The PDK used here is IHP SG13G2 with a modified .lib file: the timing, capacitance and power values were changed, while the .lef, .gds and wire RC files are unchanged. All results below are for the modified .lib, and differ from what the original PDK gives.

File: config.mk
export PLATFORM = ihp-sg13g2
export DESIGN_NAME = div_issue_ctrl
export DESIGN_NICKNAME = d
export VERILOG_FILES = /design/src/rtl/div_issue_ctrl.sv
export SDC_FILE = /design/constraint.sdc
export NUM_CORES = 1
export LEC_CHECK = 0
export BUFFER_PORTS_ARGS = -buffer_cell sg13g2_buf_2
export CAP_MARGIN = 20
export CORE_MARGIN = 20
export CORE_UTILIZATION = 40
export DETAILED_ROUTE_END_ITERATION = 10
export LIB_FILES = /design/modified/sg13g2_stdcell_typ_1p20V_25C.lib
export PLACE_DENSITY_LB_ADDON = 0.08
export SLEW_MARGIN = 15
export SYNTH_ARGS = -nofsm -noshare
export SYNTH_HDL_FRONTEND = slang
export SYNTH_SLANG_ARGS = --single-unit
File: constraint.sdc
create_clock -name clk -period 1.1 [get_ports clk]
set_clock_uncertainty 0.05 [all_clocks]
set_input_delay 0.22 -clock clk [delete_from_list [all_inputs] [get_ports clk]]
set_output_delay 0.22 -clock clk [all_outputs]
set_load 0.01 [all_outputs]
File: src/rtl/div_issue_ctrl.sv
// div_issue_ctrl: sequences RISC-V M-extension divides between execute and an iterative divider.
// Ports:
//   clk, rst_n                      clock, asynchronous active-low reset
//   req_valid/req_ready             request handshake from execute
//   req_funct3/rs1/rs2/rd           op (100 DIV,101 DIVU,110 REM,111 REMU), operands, dest tag
//   flush                           kill in-flight op
//   resp_valid/resp_ready           result handshake to writeback
//   resp_data/resp_rd               result and its dest tag
//   stall                           hold upstream pipeline
//   div_start/dividend/divisor/op   launch interface to the divider
//   div_result/div_busy             divider result and busy flag
module div_issue_ctrl #(
    parameter int XLEN = 32
) (
    input  logic            clk,
    input  logic            rst_n,
    input  logic            req_valid,
    output logic            req_ready,
    input  logic [2:0]      req_funct3,
    input  logic [XLEN-1:0] req_rs1,
    input  logic [XLEN-1:0] req_rs2,
    input  logic [4:0]      req_rd,
    input  logic            flush,
    output logic            resp_valid,
    input  logic            resp_ready,
    output logic [XLEN-1:0] resp_data,
    output logic [4:0]      resp_rd,
    output logic            stall,
    output logic            div_start,
    output logic [XLEN-1:0] div_dividend,
    output logic [XLEN-1:0] div_divisor,
    output logic [2:0]      div_op,
    input  logic [XLEN-1:0] div_result,
    input  logic            div_busy
);
    typedef enum logic [2:0] {IDLE, SPECIAL, LAUNCH, WAIT_HI, WAIT_LO, RESP, DRAIN} state_t;
    localparam logic [XLEN-1:0] MIN = {1'b1, {(XLEN-1){1'b0}}};
    state_t          r_state;
    logic [XLEN-1:0] r_a, r_b, r_data;
    logic [2:0]      r_op;
    logic [4:0]      r_rd;
    logic [1:0]      r_cnt;
    logic            r_seen;
    logic            w_accept, w_special, w_window;
    logic [XLEN-1:0] w_special_data;
    // A divider still busy (e.g. after a reset mid-operation) must finish before a new launch.
    assign req_ready    = (r_state == IDLE) & ~div_busy;
    assign stall        = (req_valid & ~req_ready) | (r_state != IDLE);
    assign resp_valid   = r_state == RESP;
    assign div_start    = r_state == LAUNCH;
    assign resp_data    = r_data;
    assign resp_rd      = r_rd;
    assign div_dividend = r_a;
    assign div_divisor  = r_b;
    assign div_op       = r_op;
    assign w_accept     = req_valid & req_ready & ~flush;
    assign w_special    = (req_rs2 == '0) | (~req_funct3[0] & (req_rs1 == MIN) & (req_rs2 == '1));
    // funct3[1] selects remainder; a non-zero divisor here implies signed overflow.
    assign w_special_data = (r_b == '0) ? (r_op[1] ? r_a : '1) : (r_op[1] ? '0 : MIN);
    // Busy either observed or the 2-cycle launch window has elapsed.
    assign w_window     = r_seen | (r_cnt == 2'd2);
    always_ff @(posedge clk or negedge rst_n) begin
        if (!rst_n) begin
            r_state <= IDLE;
            r_a     <= '0;
            r_b     <= '0;
            r_op    <= '0;
            r_rd    <= '0;
            r_data  <= '0;
            r_cnt   <= '0;
            r_seen  <= 1'b0;
        end else begin
            if (r_state == WAIT_HI || r_state == DRAIN) begin
                if (div_busy) r_seen <= 1'b1;
                if (r_cnt != 2'd2) r_cnt <= r_cnt + 2'd1;
            end
            case (r_state)
                IDLE: if (w_accept) begin
                    r_a     <= req_rs1;
                    r_b     <= req_rs2;
                    r_op    <= req_funct3;
                    r_rd    <= req_rd;
                    r_cnt   <= '0;
                    r_seen  <= 1'b0;
                    r_state <= w_special ? SPECIAL : LAUNCH;
                end
                SPECIAL: begin
                    if (!flush) r_data <= w_special_data;
                    r_state <= flush ? IDLE : RESP;
                end
                LAUNCH:  r_state <= flush ? DRAIN : WAIT_HI;
                WAIT_HI: r_state <= flush ? DRAIN : ((div_busy || r_cnt == 2'd1) ? WAIT_LO : WAIT_HI);
                WAIT_LO: begin
                    if (!flush && !div_busy) r_data <= div_result;
                    r_state <= flush ? DRAIN : (div_busy ? WAIT_LO : RESP);
                end
                RESP:    r_state <= (flush || resp_ready) ? IDLE : RESP;
                DRAIN:   r_state <= (!div_busy && w_window) ? IDLE : DRAIN;
                default: r_state <= IDLE;
            endcase
        end
    end
endmodule
File: ihp-sg13g2_excerpts/config.mk
# From ihp-sg13g2/config.mk (excerpt)
# The design's config.mk overrides what is set with ?=.
export DONT_USE_CELLS += \
sg13g2_lgcp_1 \
sg13g2_sighold \
sg13g2_slgcp_1 \
sg13g2_dfrbp_2
export IO_PLACER_V ?= Metal2
export IO_PLACER_H ?= Metal3
export CORE_MARGIN ?= 17.5
export PLACE_DENSITY ?= 0.65
export MIN_ROUTING_LAYER    ?= Metal2
export MAX_ROUTING_LAYER    ?= Metal5
File: ihp-sg13g2_excerpts/tech.lef
# From ihp-sg13g2/lef/sg13g2_tech.lef (excerpt)
LAYER Metal1
  TYPE ROUTING ;
  DIRECTION HORIZONTAL ;
  PITCH 0.42 ;
  WIDTH 0.16 ;
END Metal1
LAYER Metal2
  TYPE ROUTING ;
  DIRECTION VERTICAL ;
  PITCH 0.48 ;
  WIDTH 0.20 ;
END Metal2
LAYER Metal3
  TYPE ROUTING ;
  DIRECTION HORIZONTAL ;
  PITCH 0.42 ;
  WIDTH 0.20 ;
END Metal3
LAYER Metal4
  TYPE ROUTING ;
  DIRECTION VERTICAL ;
  PITCH 0.48 ;
  WIDTH 0.20 ;
END Metal4
LAYER Metal5
  TYPE ROUTING ;
  DIRECTION HORIZONTAL ;
  PITCH 0.42 ;
  WIDTH 0.20 ;
END Metal5
# From ihp-sg13g2/lef/sg13g2_stdcell.lef (excerpt)
SITE CoreSite
  CLASS CORE ;
  SIZE 0.48 BY 3.78 ;
END CoreSite
File: ihp-sg13g2_excerpts/setRC.tcl
# From ihp-sg13g2/setRC.tcl (excerpt)
# Resistance in kohm and capacitance in pF, per um of wire. Final timing uses extracted values instead.
set_layer_rc -layer Metal2 -resistance 2.53519E-03 -capacitance 1.69121E-04
set_layer_rc -layer Metal3 -resistance 1.54329E-03 -capacitance 1.82832E-04
set_layer_rc -layer Metal4 -resistance 6.31424E-04 -capacitance 1.66454E-04
set_layer_rc -layer Metal5 -resistance 6.84051E-04 -capacitance 8.57431E-05
set_wire_rc -signal -resistance 2.07259E-03 -capacitance 1.73072E-04
set_wire_rc -clock -resistance 2.48603E-03 -capacitance 1.44812E-04
File: ihp-sg13g2_excerpts/modified/cells.lib
/* modified .lib: these are not the original PDK's values */
/* An excerpt, not the whole library; the values are the modified ones that the flow read. Cells:
   for some kinds of gate, the type with the most total area after synthesis of run 1. Some cells of
   the worst setup path after layout of run 1 are included. Some of that path's arcs have their
   delay table, with only the index points near the path's slews and loads. The other tables are
   samples, cut to their first index points. Other cells, attributes and tables are omitted. */
/* /design/modified/sg13g2_stdcell_typ_1p20V_25C.lib (modified) */
library (sg13g2_stdcell_typ_1p20V_25C) {
  delay_model : table_lookup;
  capacitive_load_unit (1,pf);
  leakage_power_unit : "1pW";
  time_unit : "1ns";
  voltage_unit : "1V";
  input_threshold_pct_fall : 50;
  input_threshold_pct_rise : 50;
  nom_voltage : 1.2;
  output_threshold_pct_fall : 50;
  output_threshold_pct_rise : 50;
  slew_lower_threshold_pct_fall : 20;
  slew_lower_threshold_pct_rise : 20;
  slew_upper_threshold_pct_fall : 80;
  slew_upper_threshold_pct_rise : 80;
  power_lut_template (POWER_7x7ds1) {
    variable_1 : input_transition_time;
    variable_2 : total_output_net_capacitance;
  }
  lu_table_template (TIMING_DELAY_7x7ds1) {
    variable_1 : input_net_transition;
    variable_2 : total_output_net_capacitance;
  }
  power_lut_template (passive_POWER_7x1ds1) {
    variable_1 : input_transition_time;
  }
  cell (sg13g2_a21oi_1) {
    area : 9.072;
    cell_leakage_power : 208.348;
    pin (Y) {
      direction : "output";
      function : "!((A1*A2)+B1)";
      timing () {
        related_pin : "A1";
        timing_sense : negative_unate;
        timing_type : combinational;
        cell_rise (TIMING_DELAY_7x7ds1) {
          index_1 ("0.0186, 0.0966, 0.174");
          index_2 ("0.001, 0.0234");
          values ( \
            "0.0342444, 0.130453", \
            "0.0530329, 0.154148", \
            "0.0633177, 0.17407" \
          );
        }
      }
    }
    pin (A1) {
      direction : "input";
      capacitance : 0.00256183;
      rise_capacitance : 0.00253803;
      fall_capacitance : 0.00258563;
    }
    pin (A2) {
      direction : "input";
      capacitance : 0.00259207;
      rise_capacitance : 0.00263145;
      fall_capacitance : 0.00255269;
    }
    pin (B1) {
      direction : "input";
      capacitance : 0.00244655;
      rise_capacitance : 0.00250648;
      fall_capacitance : 0.00238662;
    }
  }
  cell (sg13g2_and2_1) {
    area : 9.072;
    cell_leakage_power : 232.561;
    pin (X) {
      direction : "output";
      function : "(A*B)";
      timing () {
        related_pin : "B";
        timing_sense : positive_unate;
        timing_type : combinational;
        cell_rise (TIMING_DELAY_7x7ds1) {
          index_1 ("0.0186, 0.0966");
          index_2 ("0.001, 0.0234");
          values ( \
            "0.051731, 0.101986", \
            "0.0743009, 0.125132" \
          );
        }
      }
    }
    pin (A) {
      direction : "input";
      capacitance : 0.00223745;
      rise_capacitance : 0.00223905;
      fall_capacitance : 0.00223585;
    }
    pin (B) {
      direction : "input";
      capacitance : 0.00223179;
      rise_capacitance : 0.00227876;
      fall_capacitance : 0.00218481;
    }
  }
  cell (sg13g2_buf_2) {
    area : 9.072;
    pin (X) {
      direction : "output";
      function : "A";
      timing () {
        related_pin : "A";
        timing_sense : positive_unate;
        timing_type : combinational;
        cell_rise (TIMING_DELAY_7x7ds1) {
          index_1 ("0.0186, 0.0966, 0.174");
          index_2 ("0.001, 0.0468, 0.078");
          values ( \
            "0.0431726, 0.0971755, 0.130875", \
            "0.0720015, 0.126837, 0.160499", \
            "0.0906544, 0.14663, 0.180344" \
          );
        }
        cell_fall (TIMING_DELAY_7x7ds1) {
          index_1 ("0.0186, 0.0966");
          index_2 ("0.001, 0.0468, 0.078");
          values ( \
            "0.0470067, 0.0943774, 0.121434", \
            "0.0749431, 0.123315, 0.150436" \
          );
        }
      }
    }
    pin (A) {
      direction : "input";
      capacitance : 0.00240972;
      rise_capacitance : 0.00244996;
      fall_capacitance : 0.00236948;
    }
  }
  cell (sg13g2_buf_4) {
    area : 14.5152;
    cell_leakage_power : 495.91;
    pin (X) {
      direction : "output";
      function : "A";
    }
    pin (A) {
      direction : "input";
      capacitance : 0.00340598;
      rise_capacitance : 0.00355046;
      fall_capacitance : 0.0032615;
    }
  }
  cell (sg13g2_dfrbpq_1) {
    area : 48.9888;
    cell_leakage_power : 847.457;
    pin (Q) {
      direction : "output";
      function : "IQ";
      timing () {
        related_pin : "CLK";
        timing_sense : non_unate;
        timing_type : rising_edge;
        cell_fall (TIMING_DELAY_7x7ds1) {
          index_1 ("0.0186, 0.0966");
          index_2 ("0.001, 0.0234, 0.039");
          values ( \
            "0.124971, 0.169386, 0.197422", \
            "0.155434, 0.199951, 0.228098" \
          );
        }
      }
    }
    pin (CLK) {
      direction : "input";
      capacitance : 0.0026035;
      rise_capacitance : 0.00279119;
      fall_capacitance : 0.00238453;
      internal_power () {
        rise_power (passive_POWER_7x1ds1) {
          index_1 ("0.0186, 0.0966");
          values ( \
            "0.0113782, 0.0109803" \
          );
        }
      }
    }
    pin (D) {
      direction : "input";
      capacitance : 0.00133444;
      rise_capacitance : 0.00132496;
      fall_capacitance : 0.00134394;
    }
    pin (RESET_B) {
      direction : "input";
      capacitance : 0.00478146;
      rise_capacitance : 0.00479079;
      fall_capacitance : 0.00477368;
    }
    ff (IQ,IQN) {
      clear : "RESET_B'";
      clocked_on : "CLK";
      next_state : "D";
    }
  }
  cell (sg13g2_inv_1) {
    area : 5.4432;
    cell_leakage_power : 99.5451;
    pin (Y) {
      direction : "output";
      function : "!(A)";
      timing () {
        related_pin : "A";
        timing_sense : negative_unate;
        timing_type : combinational;
        cell_rise (TIMING_DELAY_7x7ds1) {
          index_1 ("0.0186, 0.0966");
          index_2 ("0.001, 0.0234");
          values ( \
            "0.0108993, 0.0449954", \
            "0.0211117, 0.0675109" \
          );
        }
      }
    }
    pin (A) {
      direction : "input";
      capacitance : 0.0025807;
      rise_capacitance : 0.00262728;
      fall_capacitance : 0.00253414;
    }
  }
  cell (sg13g2_mux2_1) {
    area : 18.144;
    cell_leakage_power : 620.774;
    pin (X) {
      direction : "output";
      function : "(!S*A0)+(S*A1)";
      timing () {
        related_pin : "A0";
        timing_sense : positive_unate;
        timing_type : combinational;
        cell_rise (TIMING_DELAY_7x7ds1) {
          index_1 ("0.0186, 0.0966");
          index_2 ("0.001, 0.0234, 0.039");
          values ( \
            "0.0645429, 0.122237, 0.158501", \
            "0.0935559, 0.151521, 0.187865" \
          );
        }
      }
      internal_power () {
        related_pin : "S";
        rise_power (POWER_7x7ds1) {
          index_1 ("0.0186, 0.0966");
          index_2 ("0.001, 0.0234");
          values ( \
            "0.00889523, 0.00926822", \
            "0.00880572, 0.0091598" \
          );
        }
      }
    }
    pin (A0) {
      direction : "input";
      capacitance : 0.00241908;
      rise_capacitance : 0.00245602;
      fall_capacitance : 0.00238213;
    }
    pin (A1) {
      direction : "input";
      capacitance : 0.00250961;
      rise_capacitance : 0.0025464;
      fall_capacitance : 0.00247282;
    }
    pin (S) {
      direction : "input";
      capacitance : 0.00439377;
      rise_capacitance : 0.00443403;
      fall_capacitance : 0.00435351;
    }
  }
  cell (sg13g2_nand2_1) {
    area : 7.2576;
    cell_leakage_power : 169.803;
    pin (Y) {
      direction : "output";
      function : "!(A*B)";
      timing () {
        related_pin : "A";
        timing_sense : negative_unate;
        timing_type : combinational;
        cell_rise (TIMING_DELAY_7x7ds1) {
          index_1 ("0.0186, 0.0966, 0.174");
          index_2 ("0.001, 0.0234, 0.039");
          values ( \
            "0.020219, 0.0773057, 0.115785", \
            "0.038898, 0.115267, 0.155119", \
            "0.0482196, 0.145344, 0.189956" \
          );
        }
      }
    }
    pin (A) {
      direction : "input";
      capacitance : 0.00282821;
      rise_capacitance : 0.00286909;
      fall_capacitance : 0.00278734;
    }
    pin (B) {
      direction : "input";
      capacitance : 0.00291856;
      rise_capacitance : 0.00303411;
      fall_capacitance : 0.002803;
    }
  }
  cell (sg13g2_nor2b_1) {
    area : 9.072;
    cell_leakage_power : 278.752;
    pin (Y) {
      direction : "output";
      function : "!(A+!B_N)";
    }
    pin (A) {
      direction : "input";
      capacitance : 0.003362;
      rise_capacitance : 0.00344699;
      fall_capacitance : 0.00327702;
    }
    pin (B_N) {
      direction : "input";
      capacitance : 0.00260582;
      rise_capacitance : 0.00264055;
      fall_capacitance : 0.0025711;
    }
  }
  cell (sg13g2_nor3_2) {
    area : 16.3296;
    pin (Y) {
      direction : "output";
      function : "!(A+B+C)";
      timing () {
        related_pin : "B";
        timing_sense : negative_unate;
        timing_type : combinational;
        cell_rise (TIMING_DELAY_7x7ds1) {
          index_1 ("0.0186, 0.0966");
          index_2 ("0.001, 0.0468, 0.078");
          values ( \
            "0.0349367, 0.145473, 0.219588", \
            "0.0481915, 0.161184, 0.235591" \
          );
        }
      }
    }
    pin (A) {
      direction : "input";
      capacitance : 0.00662364;
      rise_capacitance : 0.006548;
      fall_capacitance : 0.00669929;
    }
    pin (B) {
      direction : "input";
      capacitance : 0.00661457;
      rise_capacitance : 0.00661267;
      fall_capacitance : 0.00661646;
    }
    pin (C) {
      direction : "input";
      capacitance : 0.00640763;
      rise_capacitance : 0.00660462;
      fall_capacitance : 0.00621062;
    }
  }
  cell (sg13g2_o21ai_1) {
    area : 9.072;
    cell_leakage_power : 229.218;
    pin (Y) {
      direction : "output";
      function : "!((A1+A2)*B1)";
      timing () {
        related_pin : "A1";
        timing_sense : negative_unate;
        timing_type : combinational;
        cell_rise (TIMING_DELAY_7x7ds1) {
          index_1 ("0.0186, 0.0966");
          index_2 ("0.001, 0.0234, 0.039");
          values ( \
            "0.05481, 0.183374, 0.271407", \
            "0.0781856, 0.209946, 0.298211" \
          );
        }
      }
      internal_power () {
        related_pin : "B1";
        rise_power (POWER_7x7ds1) {
          index_1 ("0.0186, 0.0966");
          index_2 ("0.001, 0.0234");
          values ( \
            "0.00200232, 0.00260952", \
            "0.00182099, 0.00233046" \
          );
        }
      }
    }
    pin (A1) {
      direction : "input";
      capacitance : 0.00316926;
      rise_capacitance : 0.00325633;
      fall_capacitance : 0.00308218;
    }
    pin (A2) {
      direction : "input";
      capacitance : 0.00314016;
      rise_capacitance : 0.00331589;
      fall_capacitance : 0.00296444;
    }
    pin (B1) {
      direction : "input";
      capacitance : 0.00301705;
      rise_capacitance : 0.00310164;
      fall_capacitance : 0.00293246;
    }
  }
  cell (sg13g2_or4_1) {
    area : 14.5152;
    cell_leakage_power : 254.423;
    pin (X) {
      direction : "output";
      function : "(A+B+C+D)";
      timing () {
        related_pin : "A";
        timing_sense : positive_unate;
        timing_type : combinational;
        cell_rise (TIMING_DELAY_7x7ds1) {
          index_1 ("0.0186, 0.0966");
          index_2 ("0.001, 0.0234, 0.039");
          values ( \
            "0.051338, 0.104265, 0.137846", \
            "0.0840788, 0.13689, 0.170482" \
          );
        }
      }
    }
    pin (A) {
      direction : "input";
      capacitance : 0.00243258;
      rise_capacitance : 0.00244496;
      fall_capacitance : 0.0024202;
    }
    pin (B) {
      direction : "input";
      capacitance : 0.00234732;
      rise_capacitance : 0.00238032;
      fall_capacitance : 0.00231434;
    }
    pin (C) {
      direction : "input";
      capacitance : 0.00231653;
      rise_capacitance : 0.00236445;
      fall_capacitance : 0.00226861;
    }
    pin (D) {
      direction : "input";
      capacitance : 0.00223935;
      rise_capacitance : 0.00233738;
      fall_capacitance : 0.00214133;
    }
  }
}
# results with the modified .lib
# Yosys cells after proc, flatten, opt, wreduce, memory -nomap -nowiden
# Cells that the tools add are included.
# W data, S select, Z words.
[totals] register_bits=110 out_inout_bits=108 input_bits=110
[classes] n_mux=25 addsub=1 n_bitwise=13 n_reduce_logical=14 eq_ne=14
[op_table] operator="$mux W32" n=5
[op_table] operator="$eq A32 B32 Y1 const B" n=2
[op_table] operator="$logic_not A32 Y1" n=2
[op_table] operator="$pmux W32 S2" n=1
[op_table] operator="$mux W3" n=7
[op_table] operator="$pmux W3 S7" n=1
[op_table] operator="$mux W2" n=6
[op_table] operator="$eq A3 B3 Y1 const B" n=3
[op_table] operator="$ne A2 B2 Y1 const B" n=4
[op_table] operator="$and A1 B1 Y1" n=6
[op_table] operator="$eq A3 B2 Y1 const B" n=2
[op_table] operator="$mux W1" n=5
[op_table] operator="$not A1 Y1" n=4
[op_table] operator="$eq A3 B1 Y1 const B" n=1
[op_table] operator="$logic_not A3 Y1" n=1
[op_table] operator="$logic_or A1 B1 Y1" n=3
[op_table] operator="$or A1 B1 Y1" n=3
[op_table] operator="$reduce_and A3 Y1" n=1
[op_table] operator="$reduce_bool A3 Y1" n=1
[op_table] operator="$add A2 B1 Y2 const B" n=1
[op_table] operator="$eq A2 B1 Y1 const B" n=1
[op_table] operator="$eq A2 B2 Y1 const B" n=1
[op_table] operator="$logic_and A1 B1 Y1" n=2
[op_table] operator="$logic_not A1 Y1" n=2
[op_table] operator="2 further kinds" n=2

# Longest topological paths before layout
# Gate-level depths: netlist of run 1.
[depth] ltp_word=7 ltp_mapped=9

# Least setup slack after synthesis of run 1
# OpenSTA, ideal clock, no wires.
[synth_timing] path_type="register to register" start="register r_b[12], in the netlist div_divisor[12]" end="register r_data[10], in the netlist resp_data[10]" arrival_time_ps=725 period_less_slack_ps=869 path_slack_ps=231 setup_ps=94 path_stages_with_launch=8 path_cell_list="dfrbpq_1 nor4_2 and4_1 nand3_1 buf_8 buf_16 o21ai_1 mux2_1"
[synth_between] elab_chain_len=4
[synth_rtl] item="start, declared" line="39" source="logic [XLEN-1:0] r_a, r_b, r_data;"
[synth_rtl] item="start signal, assigned" line="80" source="r_b <= req_rs2;"
[synth_rtl] item="$logic_not A32 Y1" line="59" source="assign w_special_data = (r_b == '0) ? (r_op[1] ? r_a : '1) : (r_op[1] ? '0 : MIN);"
[synth_rtl] item="$mux W32" line="59"
[synth_rtl] item="$mux W32" line="88" source="if (!flush) r_data <= w_special_data;"
[synth_rtl] item="$pmux W32 S2" line="77" source="case (r_state)"
[synth_rtl] item="end signal, assigned" line="88"
[synth_rtl] item="end signal, assigned" line="94" source="if (!flush && !div_busy) r_data <= div_result;"
[synth_rtl] item="end, declared" line="39"
# Every way passes these cells. The select of a mux whose other input is x is not followed.
# A chain may end at the register's enable or synchronous reset.

# Final worst setup path of run 1
[layout_timing] start="register r_state[0]" end="output req_ready"
[layout_between] elab_chain_len=2
[layout_rtl] item="start, declared" line="38" source="state_t r_state;"
[layout_rtl] item="start signal, assigned" line="85" source="r_state <= w_special ? SPECIAL : LAUNCH;"
[layout_rtl] item="start signal, assigned" line="89" source="r_state <= flush ? IDLE : RESP;"
[layout_rtl] item="start signal, assigned" line="91" source="LAUNCH: r_state <= flush ? DRAIN : WAIT_HI;"
[layout_rtl] item="$logic_not A3 Y1" line="47" source="assign req_ready = (r_state == IDLE) & ~div_busy;"
[layout_rtl] item="$and A1 B1 Y1" line="47"
[layout_rtl] item="end, declared" line="18" source="output logic req_ready,"
# Every way passes these cells.

# The excerpt's cells in the synthesized netlist of run 1
[synth_cells_by_type] cell_type="dfrbpq_1" n=110 total_area_um2=5388.8
[synth_cells_by_type] cell_type="mux2_1" n=94 total_area_um2=1705.5
[synth_cells_by_type] cell_type="o21ai_1" n=51 total_area_um2=462.7
[synth_cells_by_type] cell_type="nand2_1" n=39 total_area_um2=283.0
[synth_cells_by_type] cell_type="nor2b_1" n=25 total_area_um2=226.8
[synth_cells_by_type] cell_type="buf_4" n=12 total_area_um2=174.2
[synth_cells_by_type] cell_type="a21oi_1" n=10 total_area_um2=90.7
[synth_cells_by_type] cell_type="inv_1" n=11 total_area_um2=59.9
[synth_cells_by_type] cell_type="and2_1" n=5 total_area_um2=45.4
[synth_cells_by_type] cell_type="buf_2" n=4 total_area_um2=36.3
[synth_cells_by_type] cell_type="or4_1" n=2 total_area_um2=29.0
[synth_cells_by_type] cell_type="nor3_2" n=1 total_area_um2=16.3
[synth_cells_by_type] cell_type="types not in the excerpt (18)" n=98 total_area_um2=1211.9
[synth_cells_by_type] cell_type="total" n=462 total_area_um2=9730.5

# Slew, load and delay along the final worst setup path of run 1
# Extracted parasitics: loads include the wires, and delays are computed at the effective capacitance, not at the whole load.
[layout_launch] path_type="register to output" launch_clk_at_ns=0.2086
[layout_arcs] cell_type="dfrbpq_1" pins="CLK->Q" edge_in_out="rise->fall" input_wire_delay_ns=0.0000 input_slew_ns=0.0212 output_load_pF=0.0196 cell_delay_ns=0.1627 out_arrival_ns=0.3714
[layout_arcs] cell_type="buf_2" pins="A->X" edge_in_out="fall->fall" input_wire_delay_ns=0.0002 input_slew_ns=0.0550 output_load_pF=0.0319 cell_delay_ns=0.0921 out_arrival_ns=0.4636
[layout_arcs] cell_type="nor3_2" pins="B->Y" edge_in_out="fall->rise" input_wire_delay_ns=0.0004 input_slew_ns=0.0472 output_load_pF=0.0067 cell_delay_ns=0.0537 out_arrival_ns=0.5177
[layout_arcs] cell_type="buf_1" pins="A->X" edge_in_out="rise->rise" input_wire_delay_ns=0.0000 input_slew_ns=0.0435 output_load_pF=0.0261 cell_delay_ns=0.1028 out_arrival_ns=0.6205
[layout_arcs] cell_type="and2_1" pins="B->X" edge_in_out="rise->rise" input_wire_delay_ns=0.0001 input_slew_ns=0.0866 output_load_pF=0.0034 cell_delay_ns=0.0769 out_arrival_ns=0.6975
[layout_arcs] cell_type="buf_2" pins="A->X" edge_in_out="rise->rise" input_wire_delay_ns=0.0000 input_slew_ns=0.0211 output_load_pF=0.0130 cell_delay_ns=0.0582 out_arrival_ns=0.7557
[layout_path_end] arrival_time_ns=0.7558 required_time_ns=0.8300 path_slack_ns=0.0742

# results with the modified .lib
==> metrics.yaml, run 1 <==
yosys:
  syn_nets: 572
  synth-seq-cells: 110
  synth_top_area_share_pct: 55.4
  syn_area_per_cell_um2: 21.1
  netlist_area_um2: 9730
  yosysWarningCount: 1
  seq_area_frac_synth_pct: 55.4
  ys_types: 30
  synthFlopType: "dfrbpq_1"
  netlist_instances: 462
  synth_area_leader_cell: "dfrbpq_1"
  synth_area_leaders: "dfrbpq_1 55%, mux2_1 18%, o21ai_1 4.8%, nand2_1 2.9%, nor2b_1 2.3%"
global_routing:
  overflow: 0
  grt_max_degree: 17
  grt_pass1_wl_mm: 37.5
  antenna_found_initial: 0
  grt.total_usage_pct: 8.88
  grt_pass1_vias: 4849
layout:
  nNetsFinal: 840
  layout_common_cells: "229 x buf_2, 110 x dfrbpq_1, 94 x mux2_1"
  drive_gt1_share_pct: 35.9
  antenna_cells: 0
  final_common_cell: "buf_2"
  syn_to_final_growth_pct: 28.8
die:
  dieHeight_um: 196
  io_pins: 218
  num_rows: 40
  die_x_um: 196
  die_area_um2: 38400
  coreArea_um2: 23500
  initial_utilization_pct: 41.4
  n_tap_cell: 0
setup_path:
  path_buf_inv: 3
  worstPathRequired_ns: 0.83
  path_class: "reg2out"
  cp_common_cell: "buf_2"
  critical_path_arrival_ns: 0.76
  crit_fanout: 7
  crit_path_end_kind: "output port"
  crit_family: "buffers and inverters"
  crit_path_cell_trace: "buf_2 -> nor3_2 -> buf_1 -> and2_1 -> buf_2"
  critPathSlowestCell: "dfrbpq_1"
  worstSetupStartpointType: "register"
  cpPeakStageDelay_ns: 0.16
detailed_routing:
  wl_metal3_mm: 12.5
  post-route-drc-count: 0
  vias: 4405
  wl_metal4_um: 352
  ant_nets: 0
  wl_per_cell_um: 35.2
  drt-pass1-iter-count: 4
  wl_mm: 25.7
  via_per_inst: 6.03
  drt-initial-drc-count: 249
  wl_metal2_mm: 12.9
sta:
  fin_ws_ns: 0.0742
  hold_viol_final: 0
  post-route-period-util_pct: 93.3
  rsz0062_at_grt: "false"
  setup_viol: 0
  period_needed_ns: 1.03
  slew_viol_final: 0
  max_slew_margin_pct: 93.2
  tightest_slew_ns: 0.171
  max_freq_mhz: 975
  drv_fanout: 1
  setup_tns_ns: 0
pwr:
  p_leak_uw: 1.25
  powerDensity_nw_per_um2: 1330
  peakVddDrop_uv: 11500
  total_power_uw: 16600
placement:
  post-dp-hpwl_mm: 21.8
  io_buffers: 217
  place_congestion: 0.617
  dp_slack_ns: 0.0458
clock_tree:
  cts-root-buf: "buf_8"
  cts_setup_buffers: 0
  clockBufferDepth: 2
  ctsHoldBuffers: 0
  clkSinkCount: 110
  cts_inserted_buffers: 17
  cts_resized: 0
  cts_tree: "done"
  path_clk_slew_ns: 0.02
  cts_max_level: 4
  clock_latency_ns: 0.21
run:
  maxCapViolCount: 0
hold_path:
  min_path_type: "in2reg"
outcome:
  status: "finished with violations"
  violations: "fanout limit"
==> area by class of cell <==
class / count / area, µm²
fill: 1331 / 11000
multi-input combinational: 312 / 3840
sequential: 110 / 5390
clock inverter: 2 / 10.9
clock buffer: 17 / 749
timing repair buffer: 278 / 2490
inverter: 11 / 59.9
==> worst paths after layout <==
check                                 from               end  slack, ns  cells past startpoint
setup / recovery                r_state[0]         req_ready       0.07                      5
hold / removal                 req_rs1[13]  div_dividend[13]       0.11                      3
setup reg to reg           div_divisor[27]      resp_data[2]       0.09                      7
hold reg to reg              resp_data[26]     resp_data[26]       0.18                      2
max in group asynchronous            rst_n   div_divisor[25]       0.51                      3
min in group asynchronous            rst_n      resp_data[7]       0.26                      2
==> cells in the mapped netlist (6+ instances only) <==
cell and instances:
buf_1 7, dfrbpq_1 110, nand2b_1 6, nor2_1 7, a21oi_1 10, nand3_1 6
nor4_1 18, o21ai_1 51, inv_1 11, nor2b_1 25, nand3b_1 9, nand4_1 13
buf_4 12, mux2_1 94, nand2_1 39, nor4_2 6
==> power by group <==
| part | switching [µW] | internal (µW) |
|---|---|---|
| Sequential | 968 | 8300 |
| Clock | 1070 | 1710 |
| Combinational | 2230 | 2340 |
==> routing by layer <==
layer   global-route usage [%]  up-vias  part of all wire, %
Metal5                       0        -                    0
Metal3                    15.1       67                   49
Metal2                    20.7     2049                   50
Metal4                   0.310        0                  1.4
Metal1                       -     2289                    -
==> sequential cells by signal (all words and copies together) (netlist names) <==
register / flops
div_divisor: 32
div_dividend: 32
div_op: 3
r_state: 3
resp_rd: 5
resp_data: 32
r_cnt: 2
r_seen: 1
==> kinds of logic after synthesis <==
| logic type | count (synthesis) | share of synthesized area, % |
|---|---|---|
| buffers and inverters | 40 | 5.20 |
| AOI/OAI and AO/OA | 70 | 6.86 |
| and+or+nand+nor | 148 | 15.0 |
| muxes | 94 | 17.5 |
| DFF | 110 | 55.4 |
==> worst min-delay path, delay by kind of cell <==
kind | cells | cell delay [ns]
AOI/OAI and AO/OA | 1 | 0.05
buffers and inverters | 2 | 0.07
==> metrics by stage <==
| stage | hold WS, ns | cell area (µm²) | cells | util, % |
|---|---|---|---|---|
| 3_3_place_gp | 0.167 | 11800 | 711 | 50.0 |
| 2_1_floorplan | 0.162 | 9730 | 462 | - |
| 3_5_place_dp | 0.174 | 11800 | 711 | 50.0 |
| 6_report | 0.110 | 12500 | 730 | 53.3 |
| 4_1_cts | 0.0949 | 12500 | 730 | 53.3 |
| 5_1_grt | 0.0963 | 12500 | 730 | 53.3 |
No activity file was read; power rests on OpenSTA's default activity.
==> run 2, diff against run 1 <==
--- a/config.mk
+++ b/config.mk
@@ -11,6 +11,7 @@
 export CORE_UTILIZATION = 40
 export DETAILED_ROUTE_END_ITERATION = 10
 export LIB_FILES = /design/modified/sg13g2_stdcell_typ_1p20V_25C.lib
+export MAX_ROUTING_LAYER = Metal4
 export PLACE_DENSITY_LB_ADDON = 0.08
 export SLEW_MARGIN = 15
 export SYNTH_ARGS = -nofsm -noshare
# results with the modified .lib
==> metrics.yaml, run 2 (synthesis results as in run 1) <==
die:
  coreArea_um2: 23500
  die_x_um: 196
  die_area_um2: 38400
  initial_utilization_pct: 41.4
  dieHeight_um: 196
  num_rows: 40
  n_tap_cell: 0
  io_pins: 218
setup_path:
  crit_path_end_kind: "register"
  worstPathRequired_ns: 1.17
  worstSetupStartpointType: "register"
  crit_fanout: 7
  crit_path_cell_trace: "nor4_2 -> and4_1 -> nand3_1 -> buf_4 -> buf_1 -> o21ai_1 -> mux2_1"
  crit_family: "simple AND/OR/NAND/NOR gates"
  cpPeakStageDelay_ns: 0.17
  critical_path_arrival_ns: 1.09
  critPathSlowestCell: "dfrbpq_1"
  path_buf_inv: 2
  path_class: "reg2reg"
sta:
  max_freq_mhz: 977
  period_needed_ns: 1.02
  post-route-period-util_pct: 93.1
  drv_fanout: 1
  max_slew_margin_pct: 93.0
  setup_viol: 0
  setup_tns_ns: 0
  tightest_slew_ns: 0.175
  hold_viol_final: 0
  slew_viol_final: 0
  rsz0062_at_grt: "false"
clock_tree:
  cts_max_level: 4
  ctsHoldBuffers: 0
  path_clk_slew_ns: 0.02
  cts_inserted_buffers: 17
  cts_tree: "done"
  clkSinkCount: 110
  cts_resized: 0
  clockBufferDepth: 2
  clock_latency_ns: 0.21
  cts_setup_buffers: 0
  cts-root-buf: "buf_8"
detailed_routing:
  wl_metal3_mm: 12.5
  wl_metal2_mm: 12.8
  vias: 4436
  via_per_inst: 6.08
  wl_per_cell_um: 35.2
  drt-pass1-iter-count: 4
  post-route-drc-count: 0
  wl_metal4_um: 389
  wl_mm: 25.7
  ant_nets: 0
  drt-initial-drc-count: 225
layout:
  antenna_cells: 0
  layout_common_cells: "229 x buf_2, 110 x dfrbpq_1, 94 x mux2_1"
  nNetsFinal: 840
  syn_to_final_growth_pct: 28.8
  drive_gt1_share_pct: 35.9
  finalInstanceArea_um2: 12500
  final_common_cell: "buf_2"
global_routing:
  metal4_usage_pct: 0.310
  grt_max_degree: 17
  metal3_usage_pct: 15.2
  use_metal2_pct: 20.6
  grt_pass1_wl_mm: 37.5
  grt_pass1_vias: 4882
  overflow: 0
  grt.total_usage_pct: 12.3
  grt.busiest_layer: "Metal2"
  antenna_found_initial: 0
pwr:
  pwr-share-clk_pct: 16.7
  pwr-share-comb_pct: 27.5
  powerDensity_nw_per_um2: 1330
  p_sw_share_pct: 25.7
  peakVddDrop_uv: 11500
  internal-power_uw: 12400
  seqPwrFrac_pct: 55.7
  p_sw_uw: 4270
  p_leak_uw: 1.25
outcome:
  status: "finished with violations"
  violations: "fanout limit"
run:
  maxCapViolCount: 0
placement:
  io_buffers: 217
  place_congestion: 0.776
  post-dp-hpwl_mm: 21.8
  postPlaceCellArea_um2: 11800
hold_path:
  min_path_type: "in2reg"
## run 2: cell counts in the layout (fill, tap and decap cells not counted)
No cell type changed its count.
## run 2: final timing paths
check	slack [ns]	start	cells after the start	to
max in group asynchronous	0.51	rst_n	3	div_divisor[25]
hold / removal	0.11	req_rs1[13]	3	div_dividend[13]
setup reg to reg	0.08	div_divisor[3]	7	resp_data[2]
hold reg to reg	0.18	resp_data[26]	2	resp_data[26]
min in group asynchronous	0.25	rst_n	2	resp_data[7]
setup / recovery	0.08	div_divisor[3]	7	resp_data[2]
## run 2: worst reg2reg max path: stages, from the launching register on
cell	delay, ns
dfrbpq_1	0.17
nor4_2	0.10
and4_1	0.15
nand3_1	0.10
buf_4	0.09
buf_1	0.10
o21ai_1	0.09
mux2_1	0.09
## run 2: area by class of cell
type,instances,area [µm²]
clock buffers,17,749
clock inverters,2,10.9
repair buffers,278,2490
inverters,11,59.9
flip-flops and latches,110,5390
fillers,1331,11000
multi-input cells,312,3840
## run 2: power groups by stage
stage	registers [µW]	logic (µW)	clock network (µW)
after CTS	9300	4660	2830
after global placement	9290	4630	0
after floorplan	9350	2380	0
after detailed placement	9330	4650	0
after global routing	9460	5070	2960
final	9260	4580	2780
## run 2: stage by stage
step / hold slack (ns) / std cells / total power [µW] / utilization [%] / setup WS [ns]
2_1_floorplan: 0.162 / 462 / 11700 / - / 0.231
3_3_place_gp: 0.167 / 711 / 13900 / 50.0 / 0.0658
3_5_place_dp: 0.174 / 711 / 14000 / 50.0 / 0.0458
4_1_cts: 0.0949 / 730 / 16800 / 53.3 / 0.0326
5_1_grt: 0.0973 / 730 / 17500 / 53.3 / 0.00630
6_report: 0.110 / 730 / 16600 / 53.3 / 0.0760
## run 2: layer usage
metal	vias up	share of wire (%)
Metal5	-	0
Metal4	0	1.5
Metal2	2069	50
Metal1	2287	-
Metal3	80	49
